--- src/rtl/fifo_ctrl.sv ---
// Pointer/flag controller wrapping a single-port-pair RAM as a synchronous FIFO.
// Define FIFO_CTRL_ALMOST_EN to build the almost_full/almost_empty threshold flags.
module fifo_ctrl #(
  parameter int RAM_DEPTH     = 256,
  parameter int ADDER_SIZE    = 8,
  parameter int AFULL_THRESH  = 240,
  parameter int AEMPTY_THRESH = 16
) (
  input  logic                  clk,
  input  logic                  reset,
  input  logic                  push,
  input  logic                  pop,
  output logic                  wr_enb,
  output logic                  rd_enb,
  output logic [ADDER_SIZE-1:0] wr_addr,
  output logic [ADDER_SIZE-1:0] rd_addr,
  output logic                  rd_valid,
  output logic [ADDER_SIZE:0]   count,
  output logic                  full,
  output logic                  empty,
  output logic                  almost_full,
  output logic                  almost_empty,
  output logic                  overflow,
  output logic                  underflow
);

  localparam logic [ADDER_SIZE:0] ONE      = (ADDER_SIZE+1)'(1);
  localparam logic [ADDER_SIZE:0] FULL_CNT = (ADDER_SIZE+1)'(RAM_DEPTH);

  // Elaboration-time parameter sanity checks.
  if (RAM_DEPTH != (1 << ADDER_SIZE)) begin : g_bad_depth
    $error("fifo_ctrl: RAM_DEPTH must equal 2**ADDER_SIZE");
  end
  if (AFULL_THRESH > RAM_DEPTH || AEMPTY_THRESH > RAM_DEPTH) begin : g_bad_thresh
    $error("fifo_ctrl: thresholds must not exceed RAM_DEPTH");
  end

  logic [ADDER_SIZE:0] wr_ptr;
  logic [ADDER_SIZE:0] rd_ptr;
  logic [ADDER_SIZE:0] count_next;

  // Enables are blocked in reset so no RAM write can slip through.
  assign wr_enb  = push & ~full  & ~reset;
  assign rd_enb  = pop  & ~empty & ~reset;
  assign wr_addr = wr_ptr[ADDER_SIZE-1:0];
  assign rd_addr = rd_ptr[ADDER_SIZE-1:0];

  always_comb begin
    count_next = count;
    case ({wr_enb, rd_enb})
      2'b10:   count_next = count + ONE;
      2'b01:   count_next = count - ONE;
      default: count_next = count;
    endcase
  end

  always_ff @(posedge clk) begin
    if (reset) begin
      wr_ptr    <= '0;
      rd_ptr    <= '0;
      count     <= '0;
      full      <= 1'b0;
      empty     <= 1'b1;
      rd_valid  <= 1'b0;
      overflow  <= 1'b0;
      underflow <= 1'b0;
    end else begin
      if (wr_enb) wr_ptr <= wr_ptr + ONE;
      if (rd_enb) rd_ptr <= rd_ptr + ONE;
      count    <= count_next;
      full     <= (count_next == FULL_CNT);
      empty    <= (count_next == '0);
      rd_valid <= rd_enb;
      // Error flags are sticky until reset.
      if (push && full)  overflow  <= 1'b1;
      if (pop  && empty) underflow <= 1'b1;
    end
  end

`ifdef FIFO_CTRL_ALMOST_EN
  localparam logic [ADDER_SIZE:0] AF_CNT = (ADDER_SIZE+1)'(AFULL_THRESH);
  localparam logic [ADDER_SIZE:0] AE_CNT = (ADDER_SIZE+1)'(AEMPTY_THRESH);

  always_ff @(posedge clk) begin
    if (reset) begin
      almost_full  <= 1'b0;
      almost_empty <= 1'b1;
    end else begin
      almost_full  <= (count_next >= AF_CNT);
      almost_empty <= (count_next <= AE_CNT);
    end
  end
`else
  assign almost_full  = 1'b0;
  assign almost_empty = 1'b0;
`endif

endmodule

--- config.mk ---
export PLATFORM = asap7
export DESIGN_NAME = fifo_ctrl
export DESIGN_NICKNAME = d
export VERILOG_FILES = /design/src/rtl/fifo_ctrl.sv
export SDC_FILE = /design/constraint.sdc
export NUM_CORES = 1
export LEC_CHECK = 0
export BUFFER_PORTS_ARGS = -buffer_cell BUFx2_ASAP7_75t_R
export CORE_MARGIN = 1
export CORE_UTILIZATION = 57
export CORNER = BC
export CTS_BUF_LIST = BUFx8_ASAP7_75t_R
export CTS_CLUSTER_SIZE = 40
export DETAILED_ROUTE_END_ITERATION = 8
export MAX_ROUTING_LAYER = M5
export PLACE_DENSITY = 0.83
export REMOVE_ABC_BUFFERS = 1
export SLEW_MARGIN = 10
export SYNTH_ARGS = -nofsm -noshare
export SYNTH_HDL_FRONTEND = slang
export SYNTH_SLANG_ARGS = --single-unit
--- constraint.sdc ---
# times in ps, capacitances in fF
create_clock -name clk -period 400 [get_ports clk]
set_input_delay 40 -clock clk [delete_from_list [all_inputs] [get_ports clk]]
set_output_delay 40 -clock clk [all_outputs]
set_load 3 [all_outputs]
==> flow_metrics.tcl, run 1 <==
set metrics [dict create \
    status "finished clean" \
    final_nets 228 \
    tns_ps 0 \
    vias_per_cell 5.89 \
    drtIter0Drc 13 \
    fin_crit_ps 313 \
    pwr-share-comb_pct 20.8 \
    clockPowerShare_pct 36.4 \
    ant_nets 0 \
    clk_pin_slew_worst_paths_ps 10 \
    holdWs_ps 32.9 \
    ys.flop_type "DFFHQNx1" \
    syn_to_final_growth_pct 18.5 \
    post-cts-setup-buffer-count 0 \
    post-place-ws_ps 76.7 \
    path_max_fanout 8 \
    syn-instance-count 188 \
    n_antenna_cell 0 \
    drc 0 \
    clock.fmax_ghz 3.20 \
    hold_viol_final 0 \
    grt_pass1_wl_um 635 \
    grt-ovfl-total 0 \
    die_area_um2 70.7 \
    clockRootBuffer "BUFx8" \
    drt_pre_antenna_iters 2 \
    place.gp.congestion 0.575 \
    io_pins 38 \
    tritoncts "built" \
    crit_chain "AND2x4, OR3x1, INVx8, FAx1, OR5x1, OR3x1, AO22x1, XNOR2x2, AND2x2, AND3x2" \
    ys_ff_latch 30 \
    maxSlewViolCount 0 \
    placed_cells 262 \
    power.density_nw_per_um2 10800 \
    die_x_um 8.41 \
    slowest_stage "OR3x1" \
    p_leak_nw 18.1 \
    hp-class "in2reg" \
    ys_types 35 \
    clk_latency_ps 35 \
    ys_seq_area_share_pct 37.4 \
    wl_per_cell_um 1.38 \
    vdd_drop_max_mv 4.41 \
    numCtsBuffers 5 \
    relSlewSlack_pct 76.9 \
    synthesis.area_um2 23.4 \
    swShare_pct 26.4 \
    fin_ws_ps 87.3 \
    yosysWarningCount 1 \
    cts.sinks 30 \
    core_area_um2 39.6 \
    clockBufferDepth 2 \
    grt_usage_pct 9.08 \
    cpPeakStageDelay_ps 47 \
    p_switching_uw 79.3 \
    critPathKind "reg2reg" \
    drive_gt1_share_pct 37.9 \
    cts_resized 0 \
    num_rows 23 \
    rsz0062_at_grt "false" \
    port_buffers 35 \
    vias 1590 \
    grt_pass1_vias 1509 \
    stdcell_count 270 \
    fin_worst_skew_ps 1.79 \
    dpl.hpwl_um 292 \
    drt_wl_total_um 373 \
    critPathArrivalTime_ps 341 \
    fill_cells 219 \
    die_y_um 8.41 \
    postCtsHoldBufs 0 \
    worstMarginPinSlew_ps 74.0 \
    critPathLaunchType "flop" \
    cap_viol_max_count 0 \
    start_util_pct 59.1 \
    critPathRequiredTime_ps 428 \
    synthArstFlopShare_pct 0 \
    power_frac_seq_pct 42.8 \
    p_int_uw 222 \
    grt_max_degree 25 \
    fin_util_pct 70.1 \
    cp_common_cell "OR3x1" \
    cts.htree.levels 2 \
    critPathCaptureType "flop" \
    post-route-period-util_pct 78.2 \
    setup_viol 0 \
    avgSynthCellArea_um2 0.124 \
]
## cell usage after synthesis, types with 2 or more instances
| master | instances | area [µm²] |
|---|---|---|
| OR2x2 | 4 | 0.350 |
| BUFx2 | 6 | 0.437 |
| NAND2x1 | 12 | 1.05 |
| AO31x2 | 2 | 0.467 |
| OR3x1 | 9 | 0.787 |
| DFFHQNx1 | 30 | 8.75 |
| OA21x2 | 5 | 0.510 |
| AO32x1 | 2 | 0.233 |
| BUFx6f | 2 | 0.292 |
| OR5x1 | 4 | 0.467 |
| NOR2x1 | 9 | 0.787 |
| OAI21x1 | 4 | 0.467 |
| OR4x1 | 6 | 0.612 |
| INVx1 | 34 | 1.49 |
| AND2x2 | 11 | 0.962 |
| XNOR2x2 | 10 | 1.60 |
| AND3x1 | 16 | 1.40 |
| AO21x1 | 4 | 0.350 |
| AND5x1 | 2 | 0.233 |
## logic make-up (layout without fill, tap and decap cells)
logic type	Yosys count	after routing	synth area share (%)
other	1	2	0.187
flip-flops	30	30	37.4
XOR/XNOR	10	10	6.85
buffers and inverters	45	80	11.0
AO/OA/AOI/OAI	20	20	10.3
adder cells (fa/ha/maj)	1	1	0.872
AND/OR/NAND/NOR	81	81	33.4
## area by class of cell
| cell class | instances | area (µm²) | area share (%) |
|---|---|---|---|
| Clock inverter | 2 | 0.102 | 0.368 |
| Inverter | 35 | 1.63 | 5.89 |
| Multi-Input combinational cell | 112 | 12.0 | 43.4 |
| Sequential cell | 30 | 8.75 | 31.5 |
| Tie cell | 2 | 0.0875 | 0.315 |
| Timing Repair Buffer | 37 | 2.73 | 9.83 |
| Clock buffer | 6 | 1.05 | 3.79 |
| Tap cell | 46 | 1.34 | 4.84 |
## worst max-delay path, delay by kind of cell, from the launching register on
family | cells | cell delay [ps]
flip-flops | 1 | 44
AND/OR/NAND/NOR | 6 | 170
AO/OA/AOI/OAI | 1 | 20
adder cells (fa/ha/maj) | 1 | 33
XOR/XNOR | 1 | 22
buffers and inverters | 1 | 15
## metal layers
layer	vias up	track usage, %	routed length (µm)
M1	678	-	-
M2	812	15.3	152
M3	76	13.4	170
M4	24	2.88	30
M5	0	2.46	18
M6	0	-	0
M7	-	-	0
## registers in the layout, indices dropped and copies added (netlist names)
register and flops:
count 9, rd_ptr 8, wr_ptr 8, empty 1, full 1, overflow 1, rd_valid 1, underflow 1
## stage by stage
stage	power [mW]	area, µm²
2_1_floorplan	0.181	22.5
3_3_place_gp	0.194	26.6
3_5_place_dp	0.195	26.6
4_1_cts	0.302	27.7
5_1_grt	0.309	27.7
6_report	0.301	27.7
## worst paths after layout
path,startpoint,endpoint,slack (ps),cells past startpoint
min reg2reg,rd_ptr[2],rd_ptr[2],48,2
max,full,full,87,10
max reg2reg,full,full,87,10
min,push,overflow,33,3
## power groups by stage
stage | clock network (mW) | registers [mW] | logic (mW)
after floorplan | 0 | 0.131 | 0.0499
after detailed placement | 0 | 0.132 | 0.0625
after global routing | 0.115 | 0.129 | 0.0652
after global placement | 0 | 0.132 | 0.0624
after CTS | 0.111 | 0.129 | 0.0627
final | 0.110 | 0.129 | 0.0625
## placed cells by master (no fill, tap or decap), drive strengths merged
cell type  synthesis  layout
OR3               10      10
AO31               2       2
OR5                4       4
XNOR2             10      10
OA211              1       1
BUF               10      43
AO21               4       4
TIELO              1       2
OA21               5       5
AO32               2       2
OA22               1       1
OAI21              4       4
INV               35      37
OR2                4       4
AO22               1       1
AND2              12      12
NAND3              1       1
FA                 1       1
AND5               3       3
NOR2               9       9
NAND2             13      13
AND3              17      17
AND4               1       1
OR4                7       7
DFFHQN            30      30
No activity file was read; power rests on OpenSTA's default activity.
==> inputs of run 2 (changes only) <==
--- a/config.mk
+++ b/config.mk
@@ -5,15 +5,16 @@
 export SDC_FILE = /design/constraint.sdc
 export NUM_CORES = 1
 export LEC_CHECK = 0
+export ABC_AREA = 1
 export BUFFER_PORTS_ARGS = -buffer_cell BUFx2_ASAP7_75t_R
 export CORE_MARGIN = 1
-export CORE_UTILIZATION = 57
+export CORE_UTILIZATION = 52
 export CORNER = BC
 export CTS_BUF_LIST = BUFx8_ASAP7_75t_R
 export CTS_CLUSTER_SIZE = 40
 export DETAILED_ROUTE_END_ITERATION = 8
 export MAX_ROUTING_LAYER = M5
-export PLACE_DENSITY = 0.83
+export PLACE_DENSITY = 0.79
 export REMOVE_ABC_BUFFERS = 1
 export SLEW_MARGIN = 10
 export SYNTH_ARGS = -nofsm -noshare
==> constraint.sdc (replaced) <==
# times in ps, capacitances in fF
create_clock -name clk -period 250 [get_ports clk]
set_input_delay 25 -clock clk [delete_from_list [all_inputs] [get_ports clk]]
set_output_delay 25 -clock clk [all_outputs]
set_load 3 [all_outputs]
==> flow_metrics.tcl, run 2 <==
set metrics [dict create \
    layout_commonest_cell "INVx1" \
    grt_pass1_wl_um 865 \
    die_y_um 9.34 \
    grt_usage_pct 10.1 \
    clk_latency_ps 35 \
    rsz0062_at_grt "false" \
    maxSlewViolCount 0 \
    yosys-top-cells-count "INVx1, NOR2x1, DFFHQNx1, NAND2x1, AO21x1" \
    r2r_start "empty" \
    critPathRequiredTime_ps 276 \
    synthesis.area_um2 28.0 \
    worst-path-buf-inv 1 \
    ys.flop_type "DFFHQNx1" \
    cts.sinks 30 \
    num_rows 26 \
    pwr-share-comb_pct 24.8 \
    grt-ovfl-total 0 \
    fin_crit_ps 241 \
    numCtsBuffers 5 \
    drc 0 \
    hp-class "in2reg" \
    p_switching_uw 158 \
    power_frac_seq_pct 36.9 \
    cts.htree.levels 2 \
    grt_max_degree 14 \
    vias 2018 \
    crit_family "simple AND/OR/NAND/NOR gates" \
    rrSetupSlack_ps 9 \
    fin_worst_skew_ps 1.36 \
    worstMarginPinSlew_ps 52.1 \
    min_from "reset" \
    ys_ff_latch 30 \
    yosysWarningCount 1 \
    dpl.hpwl_um 413 \
    slowest_stage "DFFHQNx1" \
    avgSynthCellArea_um2 0.117 \
    die_x_um 9.34 \
    clock.fmax_ghz 4.14 \
    worst_r2r_path_depth 12 \
    path_max_fanout 8 \
    port_buffers 35 \
    ant_nets 0 \
    io_pins 38 \
    cap_viol_max_count 0 \
    largest_reg_flops 9 \
    syn-instance-count 239 \
    setup_viol 0 \
    wl_per_cell_um 1.46 \
    postLayoutCellArea_um2 34.7 \
    synthTopCellsByArea "DFFHQNx1, NOR2x1, INVx1" \
    cpPeakStageDelay_ps 44 \
    hold_viol_final 0 \
    start_util_pct 54.7 \
    synthArstFlopShare_pct 0 \
    vdd_drop_max_mv 3.38 \
    n_antenna_cell 0 \
    p_int_uw 393 \
    grt_pass1_vias 2027 \
    clk_pin_slew_worst_paths_ps 10 \
    final_cell_mix "INVx1, BUFx2, NOR2x1, DFFHQNx1, BUFx3" \
    ys_types 26 \
    reg_top3 "count: 9 flops, rd_ptr: 8 flops, wr_ptr: 8 flops" \
    postCtsHoldBufs 0 \
    die_area_um2 87.2 \
    drive_gt1_share_pct 34.6 \
    drt_wl_total_um 506 \
    fin_util_pct 67.7 \
    critPathKind "reg2reg" \
    r2r_end "empty" \
    clockRootBuffer "BUFx8" \
    crit_chain "NAND2x2, NOR2x2, NAND2x2, BUFx3, XOR2x2, NOR2x1, NAND2x1, OAI21x1, AND2x2, OAI21x1, NAND3x1, AOI21x1" \
    drt_pre_antenna_iters 3 \
    syn_to_final_growth_pct 23.8 \
    drtIter0Drc 25 \
    yosysTopAreaCellShare_pct 31.3 \
    critPathArrivalTime_ps 268 \
    tritoncts "built" \
    post-route-period-util_pct 96.6 \
    top_register "count" \
    post-place-ws_ps 2.32 \
    critPathCaptureType "flop" \
    power.density_nw_per_um2 15900 \
    synthMostInstantiatedCell "INVx1" \
    relSlewSlack_pct 83.7 \
    clockBufferDepth 2 \
    synth_top_area_cell "DFFHQNx1" \
    final_nets 299 \
    critPathLaunchType "flop" \
    clockPowerShare_pct 38.3 \
    swShare_pct 28.7 \
    holdPathStages 3 \
    vias_per_cell 5.82 \
    fin_ws_ps 8.56 \
    core_area_um2 51.2 \
    ys_seq_area_share_pct 31.2 \
    total_power_uw 550 \
    place_area_um2 32.9 \
    p_leak_nw 23.1 \
    place.gp.congestion 0.595 \
    status "finished clean" \
    min_to "rd_ptr[0]" \
]
run 2: cell types whose count changed after synthesis, moves of 10 or more:
cell     delta
NAND3x1    +10
XNOR2x2    -10
AOI21x1    +15
NOR2x1     +22
AO21x1     +12
OAI21x1    +10
run 2: worst max-delay path by stage:
stage / from / to / slack [ps] / cells after the start
6_report: empty / empty / 9 / 12
5_1_grt: empty / empty / 0.3 / 12
4_1_cts: empty / full / 5 / 15
3_5_place_dp: empty / full / 2 / 15
3_3_place_gp: empty / full / 3 / 15
2_1_floorplan: empty / full / -45 / 15
run 2: worst min-delay path: stages:
cell and delay, ps:
BUFx2 17, AO21x1 14, NOR2x1 8
run 2: repair_timing:
item,CTS,global route
resized for setup,0,3
setup endpoints to repair,0,2
setup buffers,0,2
run 2: cell families (layout without fill, tap and decap cells):
group | Yosys count | after routing | synth area share [%]
adder cells (fa/ha/maj) | 1 | 1 | 0.729
buffers and inverters | 54 | 109 | 10.4
XOR/XNOR | 5 | 5 | 2.97
other | 1 | 2 | 0.156
flip-flops | 30 | 30 | 31.2
AO/OA/AOI/OAI | 54 | 54 | 20.4
AND/OR/NAND/NOR | 94 | 94 | 34.2
run 2: power by group through the flow:
stage / Combinational [mW] / Sequential, mW / Clock [mW]
after global routing: 0.142 / 0.204 / 0.216
after CTS: 0.134 / 0.203 / 0.212
final: 0.136 / 0.203 / 0.211
after global placement: 0.132 / 0.208 / 0
after floorplan: 0.0987 / 0.208 / 0
after detailed placement: 0.133 / 0.208 / 0
run 2: per-stage QoR:
stage | hold slack (ps) | std cells | setup TNS, ps
after detailed placement | 41.9 | 337 | 0
final | 19.2 | 347 | 0
after CTS | 18.3 | 345 | 0
after global placement | 42.4 | 337 | 0
after global routing | 19.5 | 347 | 0
after floorplan | 21.3 | 233 | -129
run 2: area by class of cell:
cell class,instances,area [µm²]
well taps,52,1.52
flip-flops and latches,30,8.75
fillers,290,16.5
multi-input cells,154,16.5
inverters,47,2.14
repair buffers,54,4.27
clock buffers,8,1.40
tie cells,2,0.0875
run 2: routing by layer:
metal | wire (µm) | vias up | share of wire (%) | track usage, %
M3 | 254 | 101 | 50 | 15.9
M5 | 15 | 0 | 3.0 | 2.50
M4 | 39 | 23 | 7.7 | 2.81
M2 | 197 | 1052 | 39 | 16.3
M6 | 0 | 0 | 0 | -
M7 | 0 | - | 0 | -
M1 | - | 842 | - | -
==> inputs of run 3 (changes only) <==
--- a/config.mk
+++ b/config.mk
@@ -5,10 +5,9 @@
 export SDC_FILE = /design/constraint.sdc
 export NUM_CORES = 1
 export LEC_CHECK = 0
-export ABC_AREA = 1
 export BUFFER_PORTS_ARGS = -buffer_cell BUFx2_ASAP7_75t_R
 export CORE_MARGIN = 1
-export CORE_UTILIZATION = 52
+export CORE_UTILIZATION = 51
 export CORNER = BC
 export CTS_BUF_LIST = BUFx8_ASAP7_75t_R
 export CTS_CLUSTER_SIZE = 40
@@ -16,7 +15,7 @@
 export MAX_ROUTING_LAYER = M5
 export PLACE_DENSITY = 0.79
 export REMOVE_ABC_BUFFERS = 1
-export SLEW_MARGIN = 10
+export SLEW_MARGIN = 20
 export SYNTH_ARGS = -nofsm -noshare
 export SYNTH_HDL_FRONTEND = slang
 export SYNTH_SLANG_ARGS = --single-unit
==> flow_metrics.tcl, run 3 (synthesized netlist as in run 1, its figures left out) <==
set metrics [dict create \
    rsz0062_at_grt "true" \
    critPathArrivalTime_ps 279 \
    wl_m4_um 25 \
    io_pins 38 \
    drt_wl_total_um 397 \
    min_to "underflow" \
    critPathLaunchType "flop" \
    syn_to_final_growth_pct 25.7 \
    clock.fmax_ghz 3.98 \
    n_antenna_cell 0 \
    critPathRequiredTime_ps 278 \
    vias 1680 \
    ant_nets 0 \
    crit_start "full" \
    port_buffers 35 \
    post-place-ws_ps -18.2 \
    path_max_fanout 3 \
    r2r_start "full" \
    fin_ws_ps -1.02 \
    fill_cells 252 \
    grt_max_degree 25 \
    clockBufferDepth 2 \
    dpl.hpwl_um 314 \
    tns_ps -1.02 \
    grt-ovfl-total 0 \
    drt_pre_antenna_iters 3 \
    vias_per_cell 5.81 \
    wl_per_cell_um 1.37 \
    final_cell_mix "INVx1, BUFx2, DFFHQNx1, BUFx3, AND3x1" \
    setup_viol 1 \
    cp_common_cell "AND2x4" \
    grt_pass1_wl_um 682 \
    reg_top3 "count: 9 flops, rd_ptr: 8 flops, wr_ptr: 8 flops" \
    place.gp.congestion 0.543 \
    clk_latency_ps 35 \
    crit_chain "AND2x4, OR3x2, INVx8, FAx1, OR5x1, OR3x1, AO22x1, XNOR2x2, AND2x4, AND3x2" \
    start_util_pct 53.9 \
    die_y_um 8.77 \
    fin_crit_ps 251 \
    critPathCaptureType "flop" \
    post-cts-setup-buffer-count 0 \
    rrSetupSlack_ps -1 \
    final_nets 245 \
    worstMarginPinSlew_ps 44.2 \
    power.density_nw_per_um2 16900 \
    r2r_end "full" \
    drtIter0Drc 15 \
    multi_input_area_um2 12.2 \
    worst-path-buf-inv 1 \
    tritoncts "built" \
    slowest_stage "DFFHQNx1" \
    clockRootBuffer "BUFx8" \
    cap_viol_max_count 0 \
    cpPeakStageDelay_ps 40 \
    critPathKind "reg2reg" \
    violations "setup timing" \
    seq_area_um2 8.75 \
    die_area_um2 77.0 \
    fin_util_pct 67.8 \
    wl_m2_um 167 \
    clk_pin_slew_worst_paths_ps 10 \
    hp-class "in2reg" \
    p_leak_nw 20.3 \
    fin_worst_skew_ps 1.58 \
    top_register "count" \
    crit_family "simple AND/OR/NAND/NOR gates" \
    grt_pass1_vias 1622 \
    m3_length_um 188 \
    min_from "pop" \
    cts.sinks 30 \
    drive_gt1_share_pct 42.7 \
    worst_r2r_path_depth 10 \
    path_depth 10 \
    status "finished with violations" \
    numCtsBuffers 5 \
    cts.htree.levels 2 \
    drc 0 \
    die_x_um 8.77 \
    num_rows 24 \
    post-route-period-util_pct 100 \
    largest_reg_flops 9 \
    relSlewSlack_pct 86.2 \
    hold_viol_final 0 \
    vdd_drop_max_mv 3.70 \
    holdPathStages 3 \
    grt_usage_pct 8.84 \
    maxSlewViolCount 0 \
    core_area_um2 43.4 \
    postCtsHoldBufs 0 \
]
==> run 3: cell count changes in the layout (fill, tap and decap cells not counted), moves of 9 or more <==
cell and change:
NOR2x1 -22, AOI21x1 -15, AO21x1 -12, OAI21x1 -10
XNOR2x2 +10, NAND3x1 -9
==> run 3: worst max path at each step <==
| stage | slack, ps | end |
|---|---|---|
| CTS | 0.09 | full |
| global route | -6 | full |
| finish | -1 | full |
| detailed placement | -18 | full |
| floorplan | -55 | full |
| global placement | -15 | full |
==> run 3: report_power, final <==
| part | switching (mW) | leakage [nW] | internal (mW) | total, mW |
|---|---|---|---|---|
| logic | 0.0575 | 14.5 | 0.0598 | 0.117 |
| clock network | 0.0660 | 0.962 | 0.110 | 0.176 |
| registers | 0.00718 | 4.90 | 0.196 | 0.203 |
==> run 3: worst reg2reg max path, stage by stage, from the launching register on <==
cell	delay (ps)
DFFHQNx1	40
AND2x4	18
OR3x2	31
INVx8	8
FAx1	15
OR5x1	36
OR3x1	22
AO22x1	19
XNOR2x2	22
AND2x4	15
AND3x2	19
==> run 3: through the flow <==
stage | cell area, µm² | power [mW] | hold WS, ps | instances
after floorplan | 22.5 | 0.290 | 21.3 | 179
after global placement | 28.1 | 0.323 | 47.7 | 281
after detailed placement | 28.1 | 0.324 | 47.9 | 281
after CTS | 29.3 | 0.498 | 18.1 | 289
after global routing | 29.4 | 0.510 | 18.9 | 289
final | 29.4 | 0.496 | 19.3 | 289
==> run 3: layout make-up <==
class | instances | share of cell area [%]
inverter | 35 | 5.55
clock inverter | 2 | 0.347
sequential | 30 | 29.7
tie | 2 | 0.297
clock buffer | 6 | 3.57
timing repair buffer | 54 | 14.3
tap | 48 | 4.76
multi-input combinational | 112 | 41.4
==> run 3: what timing repair did <==
| item | 4_1_cts | 5_1_grt |
|---|---|---|
| pin swaps | 7 | 2 |
| resized for setup | 2 | 1 |
| gates cloned | 0 | 0 |
| endpoints found under the setup margin | 3 | 2 |
==> run 3: layer usage <==
metal  up-vias  global-route usage, %  share of wire (%)
M7           -                      -                  0
M3          63                   13.4                 47
M4          24                   2.09                6.3
M2         882                   14.7                 42
M1         711                      -                  -
M6           0                      -                  0
M5           0                   2.92                3.8
